==> config.mk <==
export PLATFORM = asap7
export DESIGN_NAME = sierpinski_chaos_core
export DESIGN_NICKNAME = d
export VERILOG_FILES = /design/src/rtl/sierpinski_pkg.sv /design/src/rtl/sierpinski_midpoint.sv /design/src/rtl/sierpinski_chaos_core.sv
export SDC_FILE = /design/constraint.sdc
export NUM_CORES = 1
export LEC_CHECK = 0
export ABC_AREA = 0
export BUFFER_PORTS_ARGS = -buffer_cell BUFx3_ASAP7_75t_R
export CAP_MARGIN = 20
export CELL_PAD_IN_SITES_DETAIL_PLACEMENT = 1
export CELL_PAD_IN_SITES_GLOBAL_PLACEMENT = 2
export CORE_AREA = 1 1 12.2 12.4
export CORNER = TC
export CTS_BUF_LIST = BUFx4_ASAP7_75t_R
export CTS_CLUSTER_SIZE = 24
export DETAILED_ROUTE_END_ITERATION = 8
export DIE_AREA = 0 0 13.2 13.4
export GPL_TIMING_DRIVEN = 0
export PLACE_DENSITY_LB_ADDON = 0.3
export RECOVER_POWER = 50
export SLEW_MARGIN = 0
export SYNTH_ARGS = -nofsm -noshare
export SYNTH_HDL_FRONTEND = slang
export SYNTH_SLANG_ARGS = --single-unit
==> constraint.sdc <==
# times in ps, capacitances in fF
create_clock -name clk -period 745 [get_ports clk]
set_clock_uncertainty 20 [all_clocks]
set_input_delay 37.25 -clock clk [delete_from_list [all_inputs] [get_ports clk]]
set_output_delay 37.25 -clock clk [all_outputs]
set_load 10 [all_outputs]
==> src/rtl/sierpinski_pkg.sv <==
// Shared types, vertex codes and vertex coordinate helpers for the Sierpinski chaos-game core.
package sierpinski_pkg;

  typedef enum logic [1:0] {
    ST_IDLE = 2'd0,
    ST_WARM = 2'd1,
    ST_RUN  = 2'd2
  } state_e;

  localparam logic [1:0] CODE_V0     = 2'd0;
  localparam logic [1:0] CODE_V1     = 2'd1;
  localparam logic [1:0] CODE_V2     = 2'd2;
  localparam logic [1:0] CODE_REJECT = 2'd3;

  // Coordinates are returned 32 bits wide; callers cast to their own COORD_W.
  function automatic logic [31:0] vertex_x(input logic [1:0] code, input int unsigned coord_w);
    case (code)
      CODE_V1: vertex_x = (32'd1 << coord_w) - 32'd1;
      CODE_V2: vertex_x = 32'd1 << (coord_w - 32'd1);
      default: vertex_x = 32'd0;
    endcase
  endfunction

  function automatic logic [31:0] vertex_y(input logic [1:0] code, input int unsigned coord_w);
    case (code)
      CODE_V2: vertex_y = (32'd1 << coord_w) - 32'd1;
      default: vertex_y = 32'd0;
    endcase
  endfunction

endpackage

==> src/rtl/sierpinski_midpoint.sv <==
// Combinational vertex select and floor-average of the current point with that vertex.
module sierpinski_midpoint
  import sierpinski_pkg::*;
#(
  parameter int unsigned COORD_W = 8
) (
  input  logic [COORD_W-1:0] cur_x_i,
  input  logic [COORD_W-1:0] cur_y_i,
  input  logic [1:0]         code_i,
  output logic [COORD_W-1:0] mid_x_o,
  output logic [COORD_W-1:0] mid_y_o
);

  logic [COORD_W-1:0] vx_s;
  logic [COORD_W-1:0] vy_s;
  logic [COORD_W:0]   sum_x_s;
  logic [COORD_W:0]   sum_y_s;

  // One extra sum bit keeps the average exact before the shift.
  always_comb begin
    vx_s    = COORD_W'(vertex_x(code_i, COORD_W));
    vy_s    = COORD_W'(vertex_y(code_i, COORD_W));
    sum_x_s = {1'b0, cur_x_i} + {1'b0, vx_s};
    sum_y_s = {1'b0, cur_y_i} + {1'b0, vy_s};
    mid_x_o = sum_x_s[COORD_W:1];
    mid_y_o = sum_y_s[COORD_W:1];
  end

endmodule

==> src/rtl/sierpinski_chaos_core.sv <==
// Chaos-game point generator: consumes random vertex codes, emits Sierpinski points
// through a registered valid/ready output.
module sierpinski_chaos_core
  import sierpinski_pkg::*;
#(
  parameter int unsigned COORD_W = 8,
  parameter int unsigned START_X = 64,
  parameter int unsigned START_Y = 64,
  parameter int unsigned WARMUP  = 8
) (
  input  logic               clk,
  input  logic               rst,
  input  logic               en,
  input  logic               restart,
  input  logic               rnd_valid,
  input  logic [1:0]         rnd_code,
  output logic               rnd_ready,
  output logic               pt_valid,
  output logic [COORD_W-1:0] pt_x,
  output logic [COORD_W-1:0] pt_y,
  input  logic               pt_ready,
  output logic [15:0]        pt_count
);

  localparam logic [COORD_W-1:0] START_X_C = COORD_W'(START_X);
  localparam logic [COORD_W-1:0] START_Y_C = COORD_W'(START_Y);
  localparam logic [15:0]        WARM_LIM  = 16'(WARMUP);

  state_e             state_q,    state_d;
  logic [COORD_W-1:0] cur_x_q,    cur_x_d;
  logic [COORD_W-1:0] cur_y_q,    cur_y_d;
  logic [15:0]        warm_cnt_q, warm_cnt_d;
  logic               pt_valid_q, pt_valid_d;
  logic [COORD_W-1:0] pt_x_q,     pt_x_d;
  logic [COORD_W-1:0] pt_y_q,     pt_y_d;
  logic [15:0]        pt_count_q, pt_count_d;

  logic [COORD_W-1:0] mid_x_s;
  logic [COORD_W-1:0] mid_y_s;
  logic               accept_s;
  logic               take_s;

  sierpinski_midpoint #(.COORD_W(COORD_W)) u_mid (
    .cur_x_i (cur_x_q),
    .cur_y_i (cur_y_q),
    .code_i  (rnd_code),
    .mid_x_o (mid_x_s),
    .mid_y_o (mid_y_s)
  );

  assign rnd_ready = en & ~restart &
                     ((state_q == ST_WARM) |
                      ((state_q == ST_RUN) & (~pt_valid_q | pt_ready)));
  assign accept_s  = pt_valid_q & pt_ready;
  // Code 3 still completes the handshake but never moves the point.
  assign take_s    = rnd_valid & rnd_ready & (rnd_code != CODE_REJECT);

  // Next-state, datapath and handshake decisions; restart overrides everything.
  always_comb begin
    state_d    = state_q;
    cur_x_d    = cur_x_q;
    cur_y_d    = cur_y_q;
    warm_cnt_d = warm_cnt_q;
    pt_valid_d = pt_valid_q;
    pt_x_d     = pt_x_q;
    pt_y_d     = pt_y_q;
    pt_count_d = pt_count_q;
    if (restart) begin
      cur_x_d    = START_X_C;
      cur_y_d    = START_Y_C;
      warm_cnt_d = 16'd0;
      pt_valid_d = 1'b0;
      if (en) begin
        state_d = (WARM_LIM != 16'd0) ? ST_WARM : ST_RUN;
      end else begin
        state_d = ST_IDLE;
      end
    end else begin
      if (accept_s) begin
        pt_count_d = pt_count_q + 16'd1;
        pt_valid_d = 1'b0;
      end else begin
        pt_count_d = pt_count_q;
      end
      if (take_s) begin
        cur_x_d = mid_x_s;
        cur_y_d = mid_y_s;
        if (state_q == ST_WARM) begin
          warm_cnt_d = warm_cnt_q + 16'd1;
        end else begin
          pt_x_d     = mid_x_s;
          pt_y_d     = mid_y_s;
          pt_valid_d = 1'b1;
        end
      end else begin
        cur_x_d = cur_x_q;
      end
      if (!en) begin
        state_d = ST_IDLE;
      end else begin
        // warm_cnt survives an enable drop, so a finished warm-up resumes straight in RUN.
        case (state_q)
          ST_IDLE: state_d = (warm_cnt_q >= WARM_LIM) ? ST_RUN : ST_WARM;
          ST_WARM: begin
            if (take_s && ((warm_cnt_q + 16'd1) >= WARM_LIM)) begin
              state_d = ST_RUN;
            end else begin
              state_d = ST_WARM;
            end
          end
          ST_RUN:  state_d = ST_RUN;
          default: state_d = ST_IDLE;
        endcase
      end
    end
  end

  // State and datapath registers.
  always_ff @(posedge clk or posedge rst) begin
    if (rst) begin
      state_q    <= ST_IDLE;
      cur_x_q    <= START_X_C;
      cur_y_q    <= START_Y_C;
      warm_cnt_q <= 16'd0;
      pt_valid_q <= 1'b0;
      pt_x_q     <= '0;
      pt_y_q     <= '0;
      pt_count_q <= 16'd0;
    end else begin
      state_q    <= state_d;
      cur_x_q    <= cur_x_d;
      cur_y_q    <= cur_y_d;
      warm_cnt_q <= warm_cnt_d;
      pt_valid_q <= pt_valid_d;
      pt_x_q     <= pt_x_d;
      pt_y_q     <= pt_y_d;
      pt_count_q <= pt_count_d;
    end
  end

  assign pt_valid = pt_valid_q;
  assign pt_x     = pt_x_q;
  assign pt_y     = pt_y_q;
  assign pt_count = pt_count_q;

endmodule

==> results.md, run 1 <==
* Count of final setup violators at 0
* Finished Layout Cells at 600
* Drt wl/cell at around 1.8 µm
* Share of cells above drive strength 1 at between 30% and 40%
* CTS buffer count at 9
* DPL Wire Length at 810 µm
* Synth Instances at 384
* Vias at 3849
* Die width at ~13 µm
* Syn_area_per_cell at 0.144 µm²
* Slowest cell on crit path: OR5x1
* Slowest cell delay on critical path at 66 ps
* Tightest Pin Transition at 139 ps
* Std cell rows at 41
* RePlAce Congestion at 0.515
* Req. time, crit path at around 770 ps
* Worst-path clk slew at between 20 and 25 ps
* Mapped Area at 55.1 µm²
* Area growth syn-to-layout at 19.8%
* H-tree levels at 3
* Leakage at approximately 47 nW
* Die height at between 10 and 15 µm
* Die area at 177 µm²
* Fin. Hold Viols at 0
* Critical Setup Path Class: reg -> reg
* Final wirelength at 1080 µm
* Routed Antenna Nets at 0
* Core Box Area at 123 µm²
* Arr. time, crit path at around 420 ps
* Worst Path Max Fanout at 6
* Final Cycle Share at between 50% and 60%
* Vias per cell at 6.42
* CTS resizes at 0
* Crit path cell chain: OR2x2 -> OR5x1 -> OR5x1 -> OR4x1 -> OR5x1 -> XNOR2x1
* Number of I/O pins at 42
* Global route total overflow at 0
* Gr busiest metal: M2
* Placed cells at about 580
* Vias in the first global route at 3723
* Relative slew margins at 56.7%
* TritonCTS clock tree: done
* M4 usage at 2.12%
* Fin nets at 523
* Maximum clock rate at 2510 MHz
* Startpoint Class: flip-flop
* Setup ws final at 347 ps
* Synth top area share at 46.1%
* Power Dens Cells at 4140 nW/µm²
* GRT Total Usage at about 7.8%
* Clk root buf: BUFx4
* Synth warn at 1
* M2 usage at between 10% and 20%
* Worst Hold Class: in -> reg
* GR Util M3 at between 15 and 20%
* Setup WS pre-CTS at roughly 350 ps
* Sequential area share after synthesis at 46.1%
* RSZ-0062 raised after global routing: no
* Fin Setup TNS at 0 ps
* Worst VDD drop at 2.61 mV
* Post-CTS setup buffer count at 0
* Post-layout minimum cycle time at 398 ps
* FF+latch count, synth at 67
* Crit-path most repeated cell: OR5x1
* Initial Util at 44.8%
* Drt drc at 0
* Leading area contributor after synthesis: DFFASRHQNx1
* Slew Limit Fails at 0
* Distinct cells, synth at 29
* 1st-iter DRT viols at 110
* Ys async rst share at between 90% and 100%
* Largest net degree at the start of global routing at 20
* Drt pass-1 iters at 3
* Final Power at roughly 0.27 mW
* PortBufs at 40
* Count of clock tree sinks at 67
* Buffer and inverter count on the worst path at 0
* Worst skew pair latency at a little over 60 ps
* Worst hold slack at roughly 5.4 ps
* Top Family by Delay on Critical Path: simple AND/OR/NAND/NOR gates
* Ys flop type: DFFASRHQNx1
* Max cap viols at 0
* Global-route wire length before repair at 1790 µm
* Post-synth top cells: DFFASRHQNx1, INVx1, AO21x1
* Crit path capture type: flip-flop
* Maximum buffer depth of the clock tree at 2
* Antenna fix cells at 0
* Outcome: finished, final reports clean
* Synth top area cells: DFFASRHQNx1, XNOR2x2, AO21x1
* Count leader, synth: DFFASRHQNx1
path summary, 6_finish.rpt:
check                                 start            to  slack, ps  cells past startpoint
worst min register to register      pt_x[7]       pt_x[7]         39                      1
worst max register to register     pt_valid  pt_count[14]        347                      6
worst min-delay path            rnd_code[0]    cur_x_q[0]          5                      5
max in group asynchronous               rst    cur_x_q[6]        489                      6
min in group asynchronous               rst  pt_count[12]         17                      4
worst max-delay path               pt_valid  pt_count[14]        347                      6
cells in the final DEF (no fill, tap or decap):
cell         Yosys  final
AND2x2          26     26
AND3x1          12     12
AND4x1           9      9
AND5x1           4      4
AO21x1          32     32
AO32x1           1      1
AO33x2           1      1
AOI211x1         1      1
AOI21x1          5      5
BUFx2           18     47
BUFx3            0     25
BUFx4            0     11
BUFx6f           1      1
DFFASRHQNx1     67     67
INVx1           57     57
INVx2            0      1
INVx3            0      2
NAND2x1          9      9
NAND3x1          2      2
NOR2x1          13     13
OA211x2          5      5
OA21x2          21     21
OA22x2           1      1
OAI21x1         22     22
OAI22x1          6      6
OR2x2            5      5
OR3x1           20     20
OR4x1           10     10
OR5x1            5      5
TIEHIx1          1     67
XNOR2x1          2      2
XNOR2x2         24     24
XOR2x2           4      4
state kept, by name, summed over array words and instances (netlist names):
name / cells
cur_x_q: 8
warm_cnt_q: 16
pt_x: 8
pt_count: 16
pt_y: 8
cur_y_q: 8
pt_valid: 1
state_q: 2
worst reg2reg max path, stage by stage (launching register included):
cell and delay, ps:
DFFASRHQNx1 66, OR2x2 34, OR5x1 66, OR5x1 62, OR4x1 59, OR5x1 59
XNOR2x1 15
stage by stage:
stage          area, µm²  util (%)
6_report            66.0      53.6
5_1_grt             66.0      53.6
3_3_place_gp        63.9      51.9
4_1_cts             66.8      54.2
3_5_place_dp        64.6      52.5
2_1_floorplan       58.0         -
final cells by class:
class / instances / area, µm²
Buffer: 19 / 1.46
Tap cell: 82 / 2.39
Timing Repair Buffer: 54 / 4.30
Multi-Input combinational cell: 240 / 25.7
Sequential cell: 67 / 25.4
Clock inverter: 3 / 0.204
Inverter: 57 / 2.49
Tie cell: 67 / 2.93
Clock buffer: 11 / 1.12
Fill cell: 900 / 57.1
layer usage:
| metal | share of wire, % | wire length, µm |
|---|---|---|
| M2 | 41 | 443 |
| M3 | 51 | 552 |
| M4 | 5.3 | 57 |
| M5 | 2.9 | 31 |
| M6 | 0 | 0 |
| M7 | 0 | 0 |
logic make-up (layout without fill, tap and decap cells):
| group | count (synthesis) | count (layout) | synth area share, % |
|---|---|---|---|
| simple gates | 115 | 115 | 19.5 |
| flops | 67 | 67 | 46.1 |
| other cells | 1 | 67 | 0.0794 |
| buf+inv | 76 | 144 | 7.17 |
| xor+xnor | 30 | 30 | 8.78 |
| compound gates | 95 | 95 | 18.4 |
repair_timing:
action / CTS / global route
hold endpoints to repair: 26 / 0
setup endpoints to repair: 0 / 0
hold buffers: 11 / 0
report_power, final:
group | internal, mW | leakage [nW] | switching [mW]
clock network | 0.0278 | 1.52 | 0.0374
registers | 0.0911 | 10.5 | 0.00903
logic | 0.0369 | 35.3 | 0.0710
(Power assumes the default switching activity.)
==> run 2, diff against run 1 <==
--- a/config.mk
+++ b/config.mk
@@ -10,12 +10,12 @@
 export CAP_MARGIN = 20
 export CELL_PAD_IN_SITES_DETAIL_PLACEMENT = 1
 export CELL_PAD_IN_SITES_GLOBAL_PLACEMENT = 2
-export CORE_AREA = 1 1 12.2 12.4
+export CORE_AREA = 1 1 12.6 12.8
 export CORNER = TC
 export CTS_BUF_LIST = BUFx4_ASAP7_75t_R
 export CTS_CLUSTER_SIZE = 24
 export DETAILED_ROUTE_END_ITERATION = 8
-export DIE_AREA = 0 0 13.2 13.4
+export DIE_AREA = 0 0 13.6 13.8
 export GPL_TIMING_DRIVEN = 0
 export PLACE_DENSITY_LB_ADDON = 0.3
 export RECOVER_POWER = 50
==> constraint.sdc (replaced) <==
# times in ps, capacitances in fF
create_clock -name clk -period 394 [get_ports clk]
set_clock_uncertainty 20 [all_clocks]
set_input_delay 19.7 -clock clk [delete_from_list [all_inputs] [get_ports clk]]
set_output_delay 19.7 -clock clk [all_outputs]
set_load 10 [all_outputs]
==> results.md, run 2 (synthesis results as in run 1) <==
* Outcome: finished, final reports clean
* Hold Path Stages at 5 (unchanged)
* CTS resizes at 0 (unchanged)
* Share of cells above drive strength 1 at 35.5% (+1.9 points)
* Sequential power share at 36.2% (-0.4 points)
* Global-route wire length before repair at 1850 µm (+3.4%)
* Slowest cell delay on critical path at 70 ps (+4 ps)
* Drt wl/cell at 1.81 µm (+0.33%)
* Final core occ at 50.2% (-3.5 points)
* Max cap viols at 0 (unchanged)
* Count of clock tree sinks at 67 (unchanged)
* Startpoint Class: flip-flop
* Setup WS pre-CTS at -9.64 ps (-356 ps)
* Multi-input gate area in the final layout at 25.7 µm² (unchanged)
* Final wirelength at 1120 µm (+3.5%)
* Switching power total at 0.223 mW (+90%)
* Worst VDD drop at 2.24 mV (-14%)
* Register area at 25.4 µm² (unchanged)
* Largest net degree at the start of global routing at 31 (+55%)
* RSZ-0062 raised after global routing: no
* Tightest Pin Transition at 141 ps (+1.85 ps)
* Hold worst-path end: pt_valid
* Fin. Hold Viols at 0 (unchanged)
* Final Cycle Share at 97.2% (+44 points)
* WP depth at 6 (unchanged)
* Maximum clock rate at 2610 MHz (+3.9%)
* Crit-path most repeated cell: OR5x1
* TritonCTS clock tree: done
* Maximum buffer depth of the clock tree at 2 (unchanged)
* Clk root buf: BUFx4
* Switching share of power at 42.6% (-0.34 points)
* Vias per cell at 6.29 (-1.9%)
* Drt drc at 0 (unchanged)
* Vias at 3895 (+1.2%)
* Arr. time, crit path at 406 ps (-16 ps)
* Core Box Area at 134 µm² (+9.0%)
* Worst Hold Class: in -> reg
* Setup ws final at 11.2 ps (-336 ps)
* Die height at 13.8 µm (+3.0%)
* Reg2reg path depth at 6 (unchanged)
* Std cell rows at 43 (+4.9%)
* Wire length on M2 at 451 µm (+1.8%)
* Hold wc startpoint: restart
* Critical Setup Path Class: reg -> reg
* Slowest cell on crit path: DFFASRHQNx1
* Fin nets at 537 (+2.7%)
* Vias in the first global route at 3750 (+0.73%)
* Leakage at 48.9 nW (+3.4%)
* DPL Wire Length at 794 µm (-1.9%)
* Worst R2R Setup Slack at 11 ps (-336 ps)
* Slew Limit Fails at 0 (unchanged)
* Clock Power Share at 24.5% (+0.6 points)
* Power Dens Cells at 7780 nW/µm² (+88%)
* RePlAce Congestion at 0.529 (+2.7%)
* Area growth syn-to-layout at 22.1%
* Relative slew margins at 56.1% (-0.58 points)
* M3 WL at 572 µm (+3.6%)
* Placed cells at 578 (+0.52%)
* Buffer and inverter count on the worst path at 0 (unchanged)
* PortBufs at 40 (unchanged)
* Worst skew pair latency at 63 ps (about the same)
* Top Family by Delay on Critical Path: simple AND/OR/NAND/NOR gates
* Drt pass-1 iters at 3 (unchanged)
* Most frequent cells in the layout: DFFASRHQNx1, TIEHIx1, BUFx2
* 1st-iter DRT viols at 48 (-56%)
* Final Power at 0.523 mW (+91%)
* Finished Layout Cells at 619 (+3.2%)
* Die width at 13.6 µm (+3.0%)
* Antenna fix cells at 0 (unchanged)
* Req. time, crit path at 418 ps (-352 ps)
* Initial Util at 41.1% (-3.7 points)
* FF-to-FF Start: pt_valid
* Crit Reg-Reg Endpoint: pt_count[14]
* Worst hold slack at 3.96 ps (-1.44 ps)
* DR WL M4 at 66 µm (+16%)
* Internal power at 0.300 mW (+93%)
* GRT Total Usage at 7.74% (-0.014 points)
* Combinational power share at 39.3% (-0.2 points)
* Count of final setup violators at 0 (unchanged)
* Routed Antenna Nets at 0 (unchanged)
* Post-layout minimum cycle time at 383 ps (-15.0 ps)
* Global route total overflow at 0 (unchanged)
* Worst Path Max Fanout at 5 (-1)
* Crit path cell chain: OR2x2 -> OR5x1 -> OR5x1 -> OR4x1 -> OR5x1 -> XNOR2x1
* Crit path capture type: flip-flop
* Number of I/O pins at 42 (unchanged)
* CTS buffer count at 9 (unchanged)
* Fill cell total of the finished layout at 968 (+7.6%)
* Worst-path clk slew at 21 ps (about the same)
* H-tree levels at 3 (unchanged)
* Die area at 188 µm² (+6.1%)
run 2: area by class of cell:
| type | instances | share of cell area (%) |
|---|---|---|
| clock inverters | 3 | 0.303 |
| tie cells | 67 | 4.36 |
| repair buffers | 68 | 7.95 |
| multi-input cells | 240 | 38.2 |
| inverters | 57 | 3.71 |
| clock buffers | 12 | 1.82 |
| plain buffers | 19 | 2.17 |
| flip-flops and latches | 67 | 37.7 |
| well taps | 86 | 3.73 |
run 2: layer usage:
layer  up-vias  track usage, %  share of wire [%]
M2        2206            17.9                 40
M5           0            2.90                2.8
M7           -               0                  0
M4          33            1.88                5.9
M1        1508               -                  -
M3         148            15.4                 51
M6           0               0                  0
run 2: how the worst max path moves through the flow:
stage | slack, ps | startpoint | endpoint
CTS | 14 | pt_valid | pt_count[14]
global placement | -11 | pt_valid | pt_count[14]
floorplan | 13 | pt_valid | pt_count[14]
detailed placement | -10 | pt_valid | pt_count[14]
finish | 11 | pt_valid | pt_count[14]
global route | 4 | pt_valid | pt_count[14]
run 2: power groups by stage:
| stage | logic, mW | clock network (mW) | registers, mW |
|---|---|---|---|
| floorplan | 0.164 | 0 | 0.191 |
| global placement | 0.206 | 0 | 0.194 |
| detailed placement | 0.209 | 0 | 0.194 |
| CTS | 0.214 | 0.131 | 0.190 |
| global route | 0.213 | 0.137 | 0.191 |
| finish | 0.206 | 0.128 | 0.189 |
run 2: worst min-delay path, cell delays in order:
cell and delay [ps]:
BUFx2 15, BUFx6f 16, OR2x2 22, OAI21x1 10, BUFx2 18
run 2: metrics by stage:
stage	cell area, µm²	setup TNS, ps
after detailed placement	64.6	-9.64
after CTS	68.0	0
after global routing	67.3	0
after global placement	64.0	-10.7
after floorplan	58.0	0
final	67.3	0
run 2: what timing repair did:
item,CTS,global route
endpoints found under the setup margin,1,0
endpoints found under the hold margin,55,0
hold buffers,24,0
setup buffers,2,0
